**src/rtl/icache_prefetch_gen.sv**
```systemverilog
//------------------------------------------------------------------------------
// Module : icache_prefetch_gen
// Brief  : Next-line instruction prefetch generator with page-bounded
//          sequential line requests buffered in a small FIFO.
// Rev    : 1.0 - initial release
//------------------------------------------------------------------------------
`timescale 1ns/1ps
`default_nettype none

package icache_prefetch_gen_pkg;
    typedef struct packed {
        logic [31:0] addr;
        logic [4:0]  field0;
        logic [4:0]  field1;
    } pc_req_t;
endpackage

module icache_prefetch_gen
    import icache_prefetch_gen_pkg::*;
#(
    parameter int LINE_OFFSET = 6,
    parameter int PF_DEPTH    = 2,
    parameter int FIFO_DEPTH  = 4
) (
    input  logic    clk,
    input  logic    rst_n,
    input  logic    upstream_rxreq_vld,
    input  logic    upstream_rxreq_rdy,
    input  pc_req_t upstream_rxreq_pld,
    input  logic    pf_enable,
    input  logic    pf_flush,
    output logic    prefetch_req_vld,
    input  logic    prefetch_req_rdy,
    output pc_req_t prefetch_req_pld
);

    localparam int LW  = 32 - LINE_OFFSET;
    localparam int PLO = 12 - LINE_OFFSET;
    localparam int AW  = $clog2(FIFO_DEPTH);
    localparam int CW  = $clog2(FIFO_DEPTH + 1);
    localparam int RW  = $clog2(PF_DEPTH + 1);

    typedef enum logic [0:0] {
        IDLE = 1'b0,
        GEN  = 1'b1
    } state_t;

    state_t          r_state, w_state_nxt;
    logic [LW-1:0]   r_next_line, w_next_line_nxt;
    logic [RW-1:0]   r_remaining, w_remaining_nxt;
    logic [19:0]     r_page, w_page_nxt;
    logic [4:0]      r_field0, w_field0_nxt;
    logic [4:0]      r_field1, w_field1_nxt;
    logic [LW-1:0]   r_last_line, w_last_line;
    logic            r_last_vld, w_last_vld, w_last_vld_nxt;

    pc_req_t         r_mem [FIFO_DEPTH];
    logic [AW-1:0]   r_wr_ptr, r_rd_ptr;
    logic [CW-1:0]   r_count;

    logic            w_trigger, w_full, w_page_ok, w_push, w_pop, w_ahead;
    logic [LW-1:0]   w_trig_line, w_dist;
    pc_req_t         w_push_entry;
    logic            w_unused_offset;

    assign w_trig_line     = upstream_rxreq_pld.addr[31:LINE_OFFSET];
    assign w_unused_offset = ^upstream_rxreq_pld.addr[LINE_OFFSET-1:0];
    assign w_trigger       = upstream_rxreq_vld & upstream_rxreq_rdy & pf_enable;
    assign w_full          = (r_count == CW'(FIFO_DEPTH));
    assign w_page_ok       = (r_next_line[LW-1:PLO] == r_page);
    assign w_push          = (r_state == GEN) & pf_enable & w_page_ok & ~w_full & ~pf_flush;
    assign w_pop           = prefetch_req_vld & prefetch_req_rdy & ~pf_flush;

    // A same-cycle push is visible to the trigger's distance calculation.
    assign w_last_line = w_push ? r_next_line : r_last_line;
    assign w_last_vld  = w_push | r_last_vld;
    assign w_dist      = w_last_line - w_trig_line;
    assign w_ahead     = w_last_vld && (w_dist != '0) && (w_dist <= LW'(PF_DEPTH));

    assign w_push_entry.addr   = {r_next_line, {LINE_OFFSET{1'b0}}};
    assign w_push_entry.field0 = r_field0;
    assign w_push_entry.field1 = r_field1;

    always_comb begin
        w_state_nxt     = r_state;
        w_next_line_nxt = r_next_line;
        w_remaining_nxt = r_remaining;
        w_page_nxt      = r_page;
        w_field0_nxt    = r_field0;
        w_field1_nxt    = r_field1;
        w_last_vld_nxt  = r_last_vld;
        if (pf_flush) begin
            w_state_nxt     = IDLE;
            w_remaining_nxt = '0;
            w_last_vld_nxt  = 1'b0;
        end else begin
            if (r_state == GEN) begin
                if (!pf_enable || !w_page_ok) begin
                    w_state_nxt     = IDLE;
                    w_remaining_nxt = '0;
                end else if (w_push) begin
                    w_next_line_nxt = r_next_line + LW'(1);
                    w_remaining_nxt = r_remaining - RW'(1);
                    w_last_vld_nxt  = 1'b1;
                    if (r_remaining == RW'(1)) begin
                        w_state_nxt = IDLE;
                    end
                end
            end
            if (w_trigger) begin
                if (w_ahead) begin
                    w_next_line_nxt = w_last_line + LW'(1);
                    w_remaining_nxt = RW'(PF_DEPTH) - RW'(w_dist);
                end else begin
                    w_next_line_nxt = w_trig_line + LW'(1);
                    w_remaining_nxt = RW'(PF_DEPTH);
                end
                w_page_nxt   = upstream_rxreq_pld.addr[31:12];
                w_field0_nxt = upstream_rxreq_pld.field0;
                w_field1_nxt = upstream_rxreq_pld.field1;
                w_state_nxt  = (w_remaining_nxt == '0) ? IDLE : GEN;
            end
        end
    end

    always_ff @(posedge clk or negedge rst_n) begin
        if (!rst_n) begin
            r_state     <= IDLE;
            r_next_line <= '0;
            r_remaining <= '0;
            r_page      <= '0;
            r_field0    <= '0;
            r_field1    <= '0;
            r_last_line <= '0;
            r_last_vld  <= 1'b0;
        end else begin
            r_state     <= w_state_nxt;
            r_next_line <= w_next_line_nxt;
            r_remaining <= w_remaining_nxt;
            r_page      <= w_page_nxt;
            r_field0    <= w_field0_nxt;
            r_field1    <= w_field1_nxt;
            r_last_line <= pf_flush ? r_last_line : w_last_line;
            r_last_vld  <= w_last_vld_nxt;
        end
    end

    // Full is taken from the registered count, so a same-cycle pop never frees a slot.
    always_ff @(posedge clk or negedge rst_n) begin
        if (!rst_n) begin
            for (int i = 0; i < FIFO_DEPTH; i++) begin
                r_mem[i] <= '0;
            end
            r_wr_ptr <= '0;
            r_rd_ptr <= '0;
            r_count  <= '0;
        end else if (pf_flush) begin
            r_wr_ptr <= '0;
            r_rd_ptr <= '0;
            r_count  <= '0;
        end else begin
            if (w_push) begin
                r_mem[r_wr_ptr] <= w_push_entry;
                r_wr_ptr        <= r_wr_ptr + AW'(1);
            end
            if (w_pop) begin
                r_rd_ptr <= r_rd_ptr + AW'(1);
            end
            r_count <= r_count + CW'(w_push) - CW'(w_pop);
        end
    end

    assign prefetch_req_vld = (r_count != '0);
    assign prefetch_req_pld = r_mem[r_rd_ptr];

endmodule

`default_nettype wire
```
**config.mk**
```make
export PLATFORM = ihp-sg13g2
export DESIGN_NAME = icache_prefetch_gen
export DESIGN_NICKNAME = d
export VERILOG_FILES = /design/src/rtl/icache_prefetch_gen.sv
export SDC_FILE = /design/constraint.sdc
export NUM_CORES = 1
export LEC_CHECK = 0
export CORE_UTILIZATION = 64
export CTS_CLUSTER_DIAMETER = 30
export DETAILED_ROUTE_END_ITERATION = 16
export DONT_BUFFER_PORTS = 1
export PLACE_DENSITY = 0.83
export SYNTH_ARGS = -nofsm -noshare
export SYNTH_HDL_FRONTEND = slang
export SYNTH_SLANG_ARGS = --single-unit
```
**constraint.sdc**
```tcl
create_clock -name clk -period 4.95 [get_ports clk]
set_input_delay 0.99 -clock clk [delete_from_list [all_inputs] [get_ports clk]]
set_output_delay 0.99 -clock clk [all_outputs]
set_load 0.02 [all_outputs]
```
# Yosys cells after proc, flatten, opt, wreduce, memory -nomap -nowiden
# Cells that the tools add are included.
# op_classes
addsub	10
magnitude_cmp	4
n_eq_ne	5
n_mux	36
n_bitwise	13
n_reduce_logical	21
# ops
operator	n
168-bit bitwise mux	1
26-bit 2-to-1 mux	6
42-bit 2-to-1 mux	3
42-bit binary-select mux with 2-bit select	1
42-bit demux with 2-bit select	1
26-bit by 1-bit adder with 26-bit output, second input constant	3
26-bit by 2-bit less-or-equal comparator with 1-bit output, second input constant	1
26-bit nonzero test	1
26-bit subtractor	1
2-bit 2-to-1 mux	12
20-bit equality test	1
1-bit 2-to-1 mux	11
2-bit nonzero test	5
1-bit AND	8
3-bit >= comparator, second input constant	2
2-bit inverter with 3-bit output	2
2-bit AND reduction	3
3-bit nonzero test	2
2-bit by 1-bit adder with 2-bit output, second input constant	2
2-bit inequality test, second input constant	2
4-bit AND reduction	1
4-bit nonzero test	1
3-bit by 1-bit adder with 3-bit output	1
3-bit equality test, second input constant	1
other kinds (13)	17
# totals
regBits	261
word_cells	112

# Longest topological paths before layout
# Gate-level depths: netlist (run 1).
# logic_depth
depth_word	16
depth_mapped	30
mapped_depth_nobuf	19

# Least setup slack after synthesis (run 1)
# OpenSTA, ideal clock, no wires.
# synth_path
path_type	input -> register
startpoint	input pf_flush
endpoint	register r_next_line[21]
setup_time_ns	0.138
arrival_time_ns	4.194
required_ns	4.812
path_slack_ns	0.618
stages	27
path_buffers	9
path_cell_list	buf_1 nand2b_1 a21o_1 nor4_2 nand3_1 buf_4 buf_8 buf_8 nor4_1 nor4_2 or2_1 buf_2 a221oi_1 a22oi_1 or4_1 nor4_2 and4_1 buf_8 buf_16 mux2_1 a221oi_1 buf_2 nor4_2 nand4_1 buf_4 or4_1 a221oi_1
# synth_between
elab_chain_cells	9
elab_cells_between_ends	14
classes_between	2 x add/sub; 1 x order compare; 3 x mux; 3 x bitwise; 5 x reduce/logical
# synth_lines
item	line	source
start: declaration	31	input logic pf_flush,
1-bit inverter (no source line) (*)	--	
parallel branches: the longest is 8 deep, another holds 26-bit subtractor	--	
end signal: assignment	138	r_next_line <= w_next_line_nxt;
end: declaration	49	logic [LW-1:0] r_next_line, w_next_line_nxt;
# Mark *: on every way between the ends.
# A chain may end at the register's enable or synchronous reset.

# Worst setup path after layout (run 1)
# layout_path
startpoint	input pf_flush
endpoint	register r_next_line[18]
# Same word-level chain as after synthesis.

==> flow_metrics.tcl, run 1 <==
set metrics [dict create \
    dr_wl_metal3_um 24700 \
    dr.pass1.iters 5 \
    cpMostUsedCell "nand4_1" \
    clock_path_buffers 3 \
    p_switching_uw 1160 \
    cts_tree "done" \
    diodes 0 \
    fin_skew_ns 0.0158 \
    drv_cap 0 \
    syn_to_final_growth_pct 9.69 \
    p_per_area_nw_per_um2 198 \
    rsz0062_at_grt "no" \
    synth_flop_cell "dfrbpq_1" \
    status "completed" \
    drv_fanout 0 \
    nNetsFinal 1682 \
    yosys.area_share.simple_pct 18.7 \
    wire_per_inst_um 35.5 \
    worstPathMaxFanout 13 \
    critPathCaptureType "flop" \
    die-width_um 242 \
    yosysTopAreaCellShare_pct 42.3 \
    critPathKind "input port to flop" \
    slew_viol_final 0 \
    synth_commonest_cells "dfrbpq_1 (237), mux2_1 (202), buf_1 (141)" \
    grt_max_degree 238 \
    dp_hpwl_um 40600 \
    tightestPinTransition_ns 0.577 \
    worstPathArrival_ns 4.83 \
    ys_seq_elements 237 \
    switching_share_pct 19.5 \
    fin_setup_tns_ns 0 \
    netlist_top_cells_area "dfrbpq_1 (42%), mux2_1 (13%), mux4_1 (5.0%), buf_1 (3.7%), o21ai_1 (3.6%)" \
    drt_iter0_markers 1129 \
    dp.cells 1566 \
    synth.area.mux_share_pct 18.3 \
    max-slew-margin-rel_pct 77.0 \
    track_usage_pct 13.1 \
    hold_viol 0 \
    vias 12578 \
    row_count 54 \
    synth-xor-area-share_pct 3.07 \
    fin_hold_ws_ns 0.282 \
    grt_pass1_vias 12337 \
    ys_warn_count 1 \
    cts_buffers 57 \
    wl_um 59000 \
    internal_power_uw 4800 \
    p_leak_uw 1.01 \
    drive_gt1_share_pct 8.23 \
    initial_core_util_pct 65.0 \
    setup_viol_count_final 0 \
    wl_metal2_um 29900 \
    grt_pass1_wl_um 89700 \
    p_clk_share_pct 44.8 \
    drc_errors 0 \
    yosysUniqueCellTypes 36 \
    period_share_pct 93.8 \
    crit_required_ns 5.14 \
    htreeDepth 3 \
    port_buffers 0 \
    dieHeight_um 242 \
    tap-cell-count 0 \
    pin_count 92 \
    synthCells 1586 \
    synth.avg_cell_area_sq_um 17.3 \
    coreArea_sq_um 42200 \
    startpoint_type "input port" \
    synth_most_common_cell "dfrbpq_1" \
    wl_metal4_um 4340 \
    cp_slowest_cell "and4_2" \
    crit_family "simple AND/OR/NAND/NOR gates" \
    clk_latency_ns 0.32 \
    pwr-share-comb_pct 8.1 \
    vias_per_cell 7.55 \
    finalPower_uw 5960 \
    cts.sinks 237 \
    min_period_ns 4.64 \
    clk_pin_slew_ns 0.03 \
    peakVddDrop_mv 2.69 \
    synth_comb_area_leader "simple AND/OR/NAND/NOR gates" \
    overflow 0 \
    fmax_ghz 0.215 \
    hold_buffers 0 \
    die-area_sq_um 58600 \
    seq_area_frac_synth_pct 42.3 \
    antenna_found_initial 0 \
    place_congestion 0.503 \
    hold_class "flop to flop" \
    synth-compound-area-share_pct 8.70 \
    slowest_delay_ns 0.28 \
    finalNonFillerCells 1665 \
    p_seq_share_pct 47.2 \
    timing.critical_path.buf_inv 9 \
    ant_nets 0 \
    cts-root-buf "buf_8" \
    syn_area_sq_um 27500 \
    yosysTopAreaCell "dfrbpq_1" \
]
[through the flow]
stage / instance area, sq um / setup WS [ns] / util (%)
6_report: 30100 / 0.308 / 71.3
5_1_grt: 30100 / 0.0208 / 71.3
4_1_cts: 30000 / 0.107 / 71.1
3_5_place_dp: 27000 / -0.0972 / 63.9
3_3_place_gp: 27000 / 0.0802 / 63.9
2_1_floorplan: 27500 / 0.618 / -
[what timing repair did]
item	in CTS	in global routing
setup buffers	0	8
setup endpoints to repair	0	16
resized for setup	0	6
[worst paths after layout]
check	end	from	cells after the start	slack (ns)
max in group asynchronous	r_mem[68]$_DFFE_PN0P_	rst_n	0	3.82
setup reg to reg	r_next_line[18]$_DFFE_PN0P_	r_next_line[17]$_DFFE_PN0P_	26	0.43
hold reg to reg	r_mem[30]$_DFFE_PN0P_	r_mem[30]$_DFFE_PN0P_	2	0.28
setup / recovery	r_next_line[18]$_DFFE_PN0P_	pf_flush	27	0.31
hold / removal	r_mem[30]$_DFFE_PN0P_	r_mem[30]$_DFFE_PN0P_	2	0.28
min in group asynchronous	r_mem[1]$_DFFE_PN0P_	rst_n	0	0.80
[cells in the final DEF, fill, tap and decap left out, drive strengths merged, types with 21 or more instances in the layout]
| cell | netlist | final |
|---|---|---|
| buf | 219 | 276 |
| dfrbpq | 237 | 237 |
| mux2 | 202 | 202 |
| nand2 | 119 | 119 |
| o21ai | 109 | 109 |
| nor2 | 81 | 81 |
| inv | 62 | 79 |
| a21oi | 55 | 55 |
| nand2b | 50 | 50 |
| nand3 | 47 | 47 |
| nand4 | 46 | 46 |
| xnor2 | 38 | 38 |
| mux4 | 36 | 36 |
| a221oi | 33 | 33 |
| and2 | 31 | 31 |
| nor4 | 31 | 31 |
| nor3 | 29 | 29 |
| and4 | 22 | 22 |
| nor2b | 21 | 21 |
[worst register-to-register path: stages (launching register included)]
cell and delay (ns):
dfrbpq_1 0.26, xor2_1 0.14, nor4_2 0.20, and4_1 0.36
nand3_1 0.18, buf_8 0.13, buf_4 0.10, buf_1 0.14
a21o_1 0.16, a21oi_1 0.13, o21ai_1 0.08, a221oi_1 0.30
and4_1 0.28, o21ai_1 0.09, a221oi_1 0.22, and4_2 0.28
buf_4 0.14, buf_8 0.08, buf_2 0.12, nand4_1 0.13
nand4_1 0.10, buf_1 0.15, and4_1 0.19, nand3b_1 0.15
buf_1 0.12, nor4_2 0.10, a221oi_1 0.06
[per-layer routing]
layer | GRT usage [%] | vias to the layer above | part of all wire (%)
Metal1 | - | 5887 | -
Metal2 | 33.7 | 6102 | 51
Metal3 | 19.1 | 581 | 42
Metal4 | 1.13 | 8 | 7.4
Metal5 | 0 | - | 0.085
[state kept, by name, indices dropped and copies added, names as in the netlist]
name and count:
r_count 3, r_field0 5, r_field1 5, r_last_line 26, r_last_vld 1, r_mem 144
r_next_line 26, r_page 20, r_rd_ptr 2, r_remaining 2, r_state 1, r_wr_ptr 2
[power groups by stage]
stage	sequential [uW]	clock, uW	combinational, uW
2_1_floorplan	2760	0	434
3_3_place_gp	2820	0	437
3_5_place_dp	2820	0	451
4_1_cts	2810	2660	468
5_1_grt	2820	2740	520
6_report	2810	2670	481
[kinds of logic after synthesis]
| kind of cell | after synthesis |
|---|---|
| multiplexers | 238 |
| XOR/XNOR | 58 |
| buffers and inverters | 281 |
| AO/OA/AOI/OAI | 231 |
| flip-flops | 237 |
| AND/OR/NAND/NOR | 540 |
| other | 1 |
[final cells by class]
class / instances / area [sq um]
Multi-Input combinational cell: 1067 / 13400
Fill cell: 1667 / 12100
Sequential cell: 237 / 11600
Clock buffer: 74 / 2920
Timing Repair Buffer: 202 / 1640
Inverter: 62 / 345
Clock inverter: 17 / 145
Tie cell: 6 / 43.5
(Power assumes the default switching activity.)
==> run 2: changes to the inputs <==
--- a/config.mk
+++ b/config.mk
@@ -5,11 +5,14 @@
 export SDC_FILE = /design/constraint.sdc
 export NUM_CORES = 1
 export LEC_CHECK = 0
-export CORE_UTILIZATION = 64
+export CELL_PAD_IN_SITES_DETAIL_PLACEMENT = 0
+export CELL_PAD_IN_SITES_GLOBAL_PLACEMENT = 1
+export CORE_ASPECT_RATIO = 1.5
+export CORE_UTILIZATION = 52
 export CTS_CLUSTER_DIAMETER = 30
 export DETAILED_ROUTE_END_ITERATION = 16
 export DONT_BUFFER_PORTS = 1
-export PLACE_DENSITY = 0.83
+export PLACE_DENSITY_LB_ADDON = 0.1
 export SYNTH_ARGS = -nofsm -noshare
 export SYNTH_HDL_FRONTEND = slang
 export SYNTH_SLANG_ARGS = --single-unit
==> constraint.sdc (replaced) <==
create_clock -name clk -period 4.95 [get_ports clk]
set_input_delay 0.2475 -clock clk [delete_from_list [all_inputs] [get_ports clk]]
set_output_delay 0.2475 -clock clk [all_outputs]
set_load 0.02 [all_outputs]
==> run 2 against run 1 <==
  * Via count down 8.9%
  * Design area down 0.84%
  * Combinational power down 1%
  * Die area up 20%
  * Wire length down 6.1%
  * Register-to-register slack worse by 0.05 ns
  * Hold slack worse by 0.24 ns
  * Cell count down 2.2%
  * Critical endpoint is now r_next_line[21]$_DFFE_PN0P_
  * Largest cell class unchanged
  * Highest routed layer unchanged
==> flow_metrics.tcl, run 2 (synthesis gave the netlist of run 1 again) <==
set metrics [dict create \
    status "completed" \
    regMostFlops "r_mem" \
    clk_latency_ns 0.27 \
    wire_per_inst_um 34.0 \
    min_period_ns 4.57 \
    grt_pass1_vias 11399 \
    tap-cell-count 0 \
    startpoint "r_next_line[13]$_DFFE_PN0P_" \
    largest_reg_flops 144 \
    vias_per_cell 7.04 \
    dieHeight_um 316 \
    crit_required_ns 5.08 \
    grt_max_degree 238 \
    multi_input_area_sq_um 13400 \
    coreArea_sq_um 52400 \
    fmax_ghz 0.219 \
    max-slew-margin-rel_pct 74.3 \
    clk_pin_slew_ns 0.02 \
    hold_class "input port to flop" \
    largestRegisters "r_mem: 144 flops, r_last_line: 26 flops, r_next_line: 26 flops" \
    rsz0062_at_grt "no" \
    wl_um 55400 \
    cts.sinks 237 \
    hold_buffers 0 \
    nNetsFinal 1643 \
    fin_setup_tns_ns 0 \
    pin_count 92 \
    track_usage_pct 10.3 \
    die-area_sq_um 70500 \
    place_congestion 0.492 \
    clock_path_buffers 3 \
    fin_area_sq_um 29900 \
    initial_core_util_pct 52.5 \
    place_area_sq_um 26600 \
    drt_iter0_markers 784 \
    cts_buffers 56 \
    period_share_pct 92.3 \
    dr.pass1.iters 5 \
    drv_fanout 0 \
    dp_hpwl_um 42700 \
    antenna_found_initial 0 \
    final_common_cell "dfrbpq_1" \
    drv_cap 0 \
    seq_area_sq_um 11600 \
    ant_nets 0 \
    grt_pass1_wl_um 83000 \
    htreeDepth 3 \
    fin_skew_ns 0.00890 \
    startpoint_type "flop" \
    port_buffers 0 \
    hold_viol 0 \
    row_count 74 \
    peakVddDrop_mv 3.10 \
    drive_gt1_share_pct 8.04 \
    final_cell_mix "dfrbpq_1 (237), mux2_1 (202), buf_1 (144)" \
    setup_viol_count_final 0 \
    slew_viol_final 0 \
    drc_errors 0 \
    cts_tree "done" \
    wl_metal2_um 29700 \
    die-width_um 223 \
    fill_cells 2749 \
    tightestPinTransition_ns 0.646 \
    overflow 0 \
    p_leak_uw 1.60 \
    worstReg2RegStart "r_next_line[13]$_DFFE_PN0P_" \
    worstPathArrival_ns 4.70 \
    critPathKind "flop to flop" \
    wl_metal4_um 2440 \
    diodes 0 \
    dr_wl_metal3_um 23300 \
    cts-root-buf "buf_16" \
    worstPathMaxFanout 8 \
    syn_to_final_growth_pct 8.77 \
    min-delay-start "pf_flush" \
    p_per_area_nw_per_um2 200 \
    vias 11462 \
    critPathCaptureType "flop" \
]
[run 2: cell count changes in the layout (fill, tap and decap cells not counted), moves of 2 or more]
cell	change
and4_2	-2
buf_1	-34
buf_16	+10
inv_2	+12
and4_1	+2
buf_8	-21
inv_4	-4
[run 2: what timing repair did]
action / in CTS / in global routing
endpoints found under the setup margin: 0 / 15
resized for setup: 0 / 2
setup buffers: 0 / 6
[run 2: cell type report]
| class | instances | area share, % |
|---|---|---|
| multi-input combinational | 1067 | 44.9 |
| clock buffer | 67 | 9.95 |
| clock inverter | 26 | 0.650 |
| tie | 6 | 0.146 |
| timing repair buffer | 164 | 4.34 |
| inverter | 62 | 1.15 |
| sequential | 237 | 38.9 |
[run 2: per-stage QoR]
step | power (uW) | std cells | utilization (%) | setup slack [ns] | hold slack [ns]
after global routing | 6140 | 1629 | 57.1 | 0.0240 | 0.0255
after floorplan | 3200 | 1591 | - | 1.33 | 0.262
after CTS | 5990 | 1623 | 56.9 | 0.295 | 0.0244
final | 5980 | 1629 | 57.1 | 0.381 | 0.0396
after global placement | 3280 | 1530 | 50.9 | 0.327 | 0.272
after detailed placement | 3290 | 1530 | 50.9 | 0.313 | 0.276
[run 2: layer usage]
layer   GRT usage, %  part of all wire [%]
Metal5             0                 0.031
Metal4         0.295                   4.4
Metal3          15.4                    42
Metal2          26.5                    54
[run 2: power breakdown]
| group | switching, uW | internal, uW |
|---|---|---|
| Combinational | 285 | 189 |
| Sequential | 78.4 | 2720 |
| Clock | 760 | 1950 |
| Total | 1120 | 4860 |
[run 2: critical path, cell delays in order, from the launching register on]
cell and delay [ns]:
dfrbpq_1 0.24, nor2b_1 0.14, nor4_2 0.16, buf_2 0.15, and4_1 0.21, nand3_1 0.14
buf_2 0.17, buf_1 0.17, buf_1 0.13, a21oi_2 0.12, a221oi_1 0.14, or4_1 0.29
nand4_1 0.11, and4_1 0.26, o21ai_1 0.10, a221oi_1 0.31, and4_1 0.25, buf_8 0.10
buf_1 0.15, mux2_1 0.14, a221oi_1 0.06, nor4_2 0.17, buf_2 0.14, nand4_1 0.10
buf_4 0.14, or4_1 0.22, a221oi_1 0.12
[run 2: final timing paths]
| path | end | slack (ns) | depth (start not counted) |
|---|---|---|---|
| max | r_next_line[21]$_DFFE_PN0P_ | 0.38 | 26 |
| min | r_wr_ptr[1]$_DFFE_PN0P_ | 0.04 | 1 |
| max reg2reg | r_next_line[21]$_DFFE_PN0P_ | 0.38 | 26 |
| min reg2reg | r_mem[111]$_DFFE_PN0P_ | 0.28 | 2 |
| max in group asynchronous | r_last_line[12]$_DFFE_PN0N_ | 4.56 | 0 |
| min in group asynchronous | r_mem[0]$_DFFE_PN0P_ | 0.09 | 0 |
==> run 3: changes to the inputs <==
--- a/config.mk
+++ b/config.mk
@@ -8,6 +8,7 @@
 export CELL_PAD_IN_SITES_DETAIL_PLACEMENT = 0
 export CELL_PAD_IN_SITES_GLOBAL_PLACEMENT = 1
 export CORE_ASPECT_RATIO = 1.5
+export CORE_MARGIN = 22
 export CORE_UTILIZATION = 52
 export CTS_CLUSTER_DIAMETER = 30
 export DETAILED_ROUTE_END_ITERATION = 16
==> run 3 against run 2 <==
  * Clock-buffer cell count decreased by 2
  * First-iteration DRC count decreased by 12%
  * Flip-flop and latch count unchanged
  * Die area increased by 7.0%
  * Critical path depth unchanged
  * Combinational power decreased by 2%
  * Non-clock buffer count decreased by 2
  * Design area decreased by 0.61%
  * Critical path type unchanged
  * Largest power group unchanged
==> flow_metrics.tcl, run 3 (synthesis gave the netlist of run 1 again) <==
set metrics [dict create \
    status "completed" \
    ctsResizeCount 0 \
    largest_reg_flops 144 \
    vias_per_cell 7.07 \
    max-slew-margin-rel_pct 66.5 \
    regMostFlops "r_mem" \
    slew_viol_final 0 \
    wl_um 56300 \
    worstPathMaxFanout 8 \
    diodes 0 \
    peakVddDrop_mv 4.84 \
    nNetsFinal 1639 \
    initial_core_util_pct 52.5 \
    pin_count 92 \
    dr.pass1.iters 4 \
    die-width_um 232 \
    hold_buffers 0 \
    cts_setup_buffers 0 \
    crit_required_ns 5.08 \
    vias 11484 \
    drt_iter0_markers 692 \
    cts-root-buf "buf_16" \
    switching_share_pct 18.8 \
    rsz0062_at_grt "no" \
    hold_viol 0 \
    ant_nets 0 \
    cts_buffers 54 \
    final_cell_mix "dfrbpq_1 (237), mux2_1 (202), buf_1 (142)" \
    p_leak_uw 1.62 \
    tap-cell-count 0 \
    drv_cap 0 \
    fin_setup_tns_ns 0 \
    slowest_delay_ns 0.34 \
    clock_path_buffers 3 \
    cpMostUsedCell "buf_1" \
    wire_per_inst_um 34.6 \
    grt_max_degree 238 \
    setup_ws_ns 0.407 \
    track_usage_pct 9.79 \
    min_period_ns 4.54 \
    dp_hpwl_um 43700 \
    clk_pin_slew_ns 0.02 \
    overflow 0 \
    p_clk_share_pct 44.1 \
    cts_tree "done" \
    setup_viol_count_final 0 \
    startpoint "r_next_line[22]$_DFFE_PN0P_" \
    tightestPinTransition_ns 0.840 \
    dieHeight_um 325 \
    largestRegisters "r_mem: 144 flops, r_last_line: 26 flops, r_next_line: 26 flops" \
    worstReg2RegStart "r_next_line[22]$_DFFE_PN0P_" \
    worstPathArrival_ns 4.67 \
    pwr-share-comb_pct 7.9 \
    grt_pass1_vias 11750 \
    cts.sinks 237 \
    p_per_area_nw_per_um2 197 \
    syn_to_final_growth_pct 8.11 \
    p_seq_share_pct 48.0 \
    critPathCaptureType "flop" \
    fin_skew_ns 0.00868 \
    die-area_sq_um 75400 \
    cp_slowest_cell "and4_1" \
    row_count 74 \
    antenna_found_initial 0 \
    critPathKind "flop to flop" \
    pre_cts_slack_ns 0.406 \
    period_share_pct 91.8 \
    startpoint_type "flop" \
    final_common_cell "dfrbpq_1" \
    drive_gt1_share_pct 7.57 \
    htreeDepth 3 \
    drv_fanout 0 \
    coreArea_sq_um 52400 \
    fmax_ghz 0.220 \
    finalPower_uw 5850 \
    p_switching_uw 1100 \
    drc_errors 0 \
    internal_power_uw 4750 \
    hold_class "input port to flop" \
    place_congestion 0.502 \
    clk_latency_ns 0.27 \
    min-delay-start "pf_flush" \
    port_buffers 0 \
    fin_hold_ws_ns 0.0374 \
    utilization_pct 56.7 \
    grt_pass1_wl_um 85300 \
]
[run 3: power by group through the flow]
| stage | sequential (uW) | clock [uW] | combinational (uW) |
|---|---|---|---|
| 2_1_floorplan | 2760 | 0 | 434 |
| 5_1_grt | 2830 | 2670 | 518 |
| 4_1_cts | 2810 | 2600 | 464 |
| 3_5_place_dp | 2830 | 0 | 462 |
| 3_3_place_gp | 2820 | 0 | 458 |
| 6_report | 2810 | 2580 | 464 |
[run 3: worst max-delay path, delay by kind of cell, from the launching register on]
family | cells | cell delay [ns]
DFF | 1 | 0.24
AOI/OAI and AO/OA | 4 | 0.42
buffers and inverters | 8 | 1.09
and+or+nand+nor | 13 | 2.50
muxes | 1 | 0.12
[run 3: through the flow]
| step | area [sq um] | std cells |
|---|---|---|
| floorplan | 27500 | 1591 |
| global placement | 26700 | 1534 |
| CTS | 29700 | 1624 |
| finish | 29700 | 1624 |
| detailed placement | 26700 | 1534 |
| global route | 29700 | 1624 |
[run 3: final timing paths]
path / end / slack (ns) / depth (start not counted)
max in group asynchronous: r_next_line[25]$_DFFE_PN0P_ / 4.45 / 0
setup reg to reg: r_next_line[21]$_DFFE_PN0P_ / 0.41 / 26
setup / recovery: r_next_line[21]$_DFFE_PN0P_ / 0.41 / 26
hold / removal: r_count[1]$_DFF_PN0_ / 0.04 / 1
min in group asynchronous: r_last_line[4]$_DFFE_PN0N_ / 0.10 / 0
hold reg to reg: r_mem[28]$_DFFE_PN0P_ / 0.28 / 2
[run 3: area by class of cell]
type / instances / area, sq um
Fill cell: 2708 / 22700
Multi-Input combinational cell: 1067 / 13400
Sequential cell: 237 / 11600
Clock buffer: 65 / 2820
Timing Repair Buffer: 162 / 1290
Inverter: 62 / 345
Clock inverter: 25 / 187
Tie cell: 6 / 43.5
[run 3: metal layers]
layer / vias up / global-route usage (%) / wire (um)
Metal1: 5809 / - / -
Metal2: 5413 / 25.5 / 30300
Metal3: 262 / 14.4 / 23600
Metal4: 0 / 0.623 / 2390
Metal5: - / 0 / 0
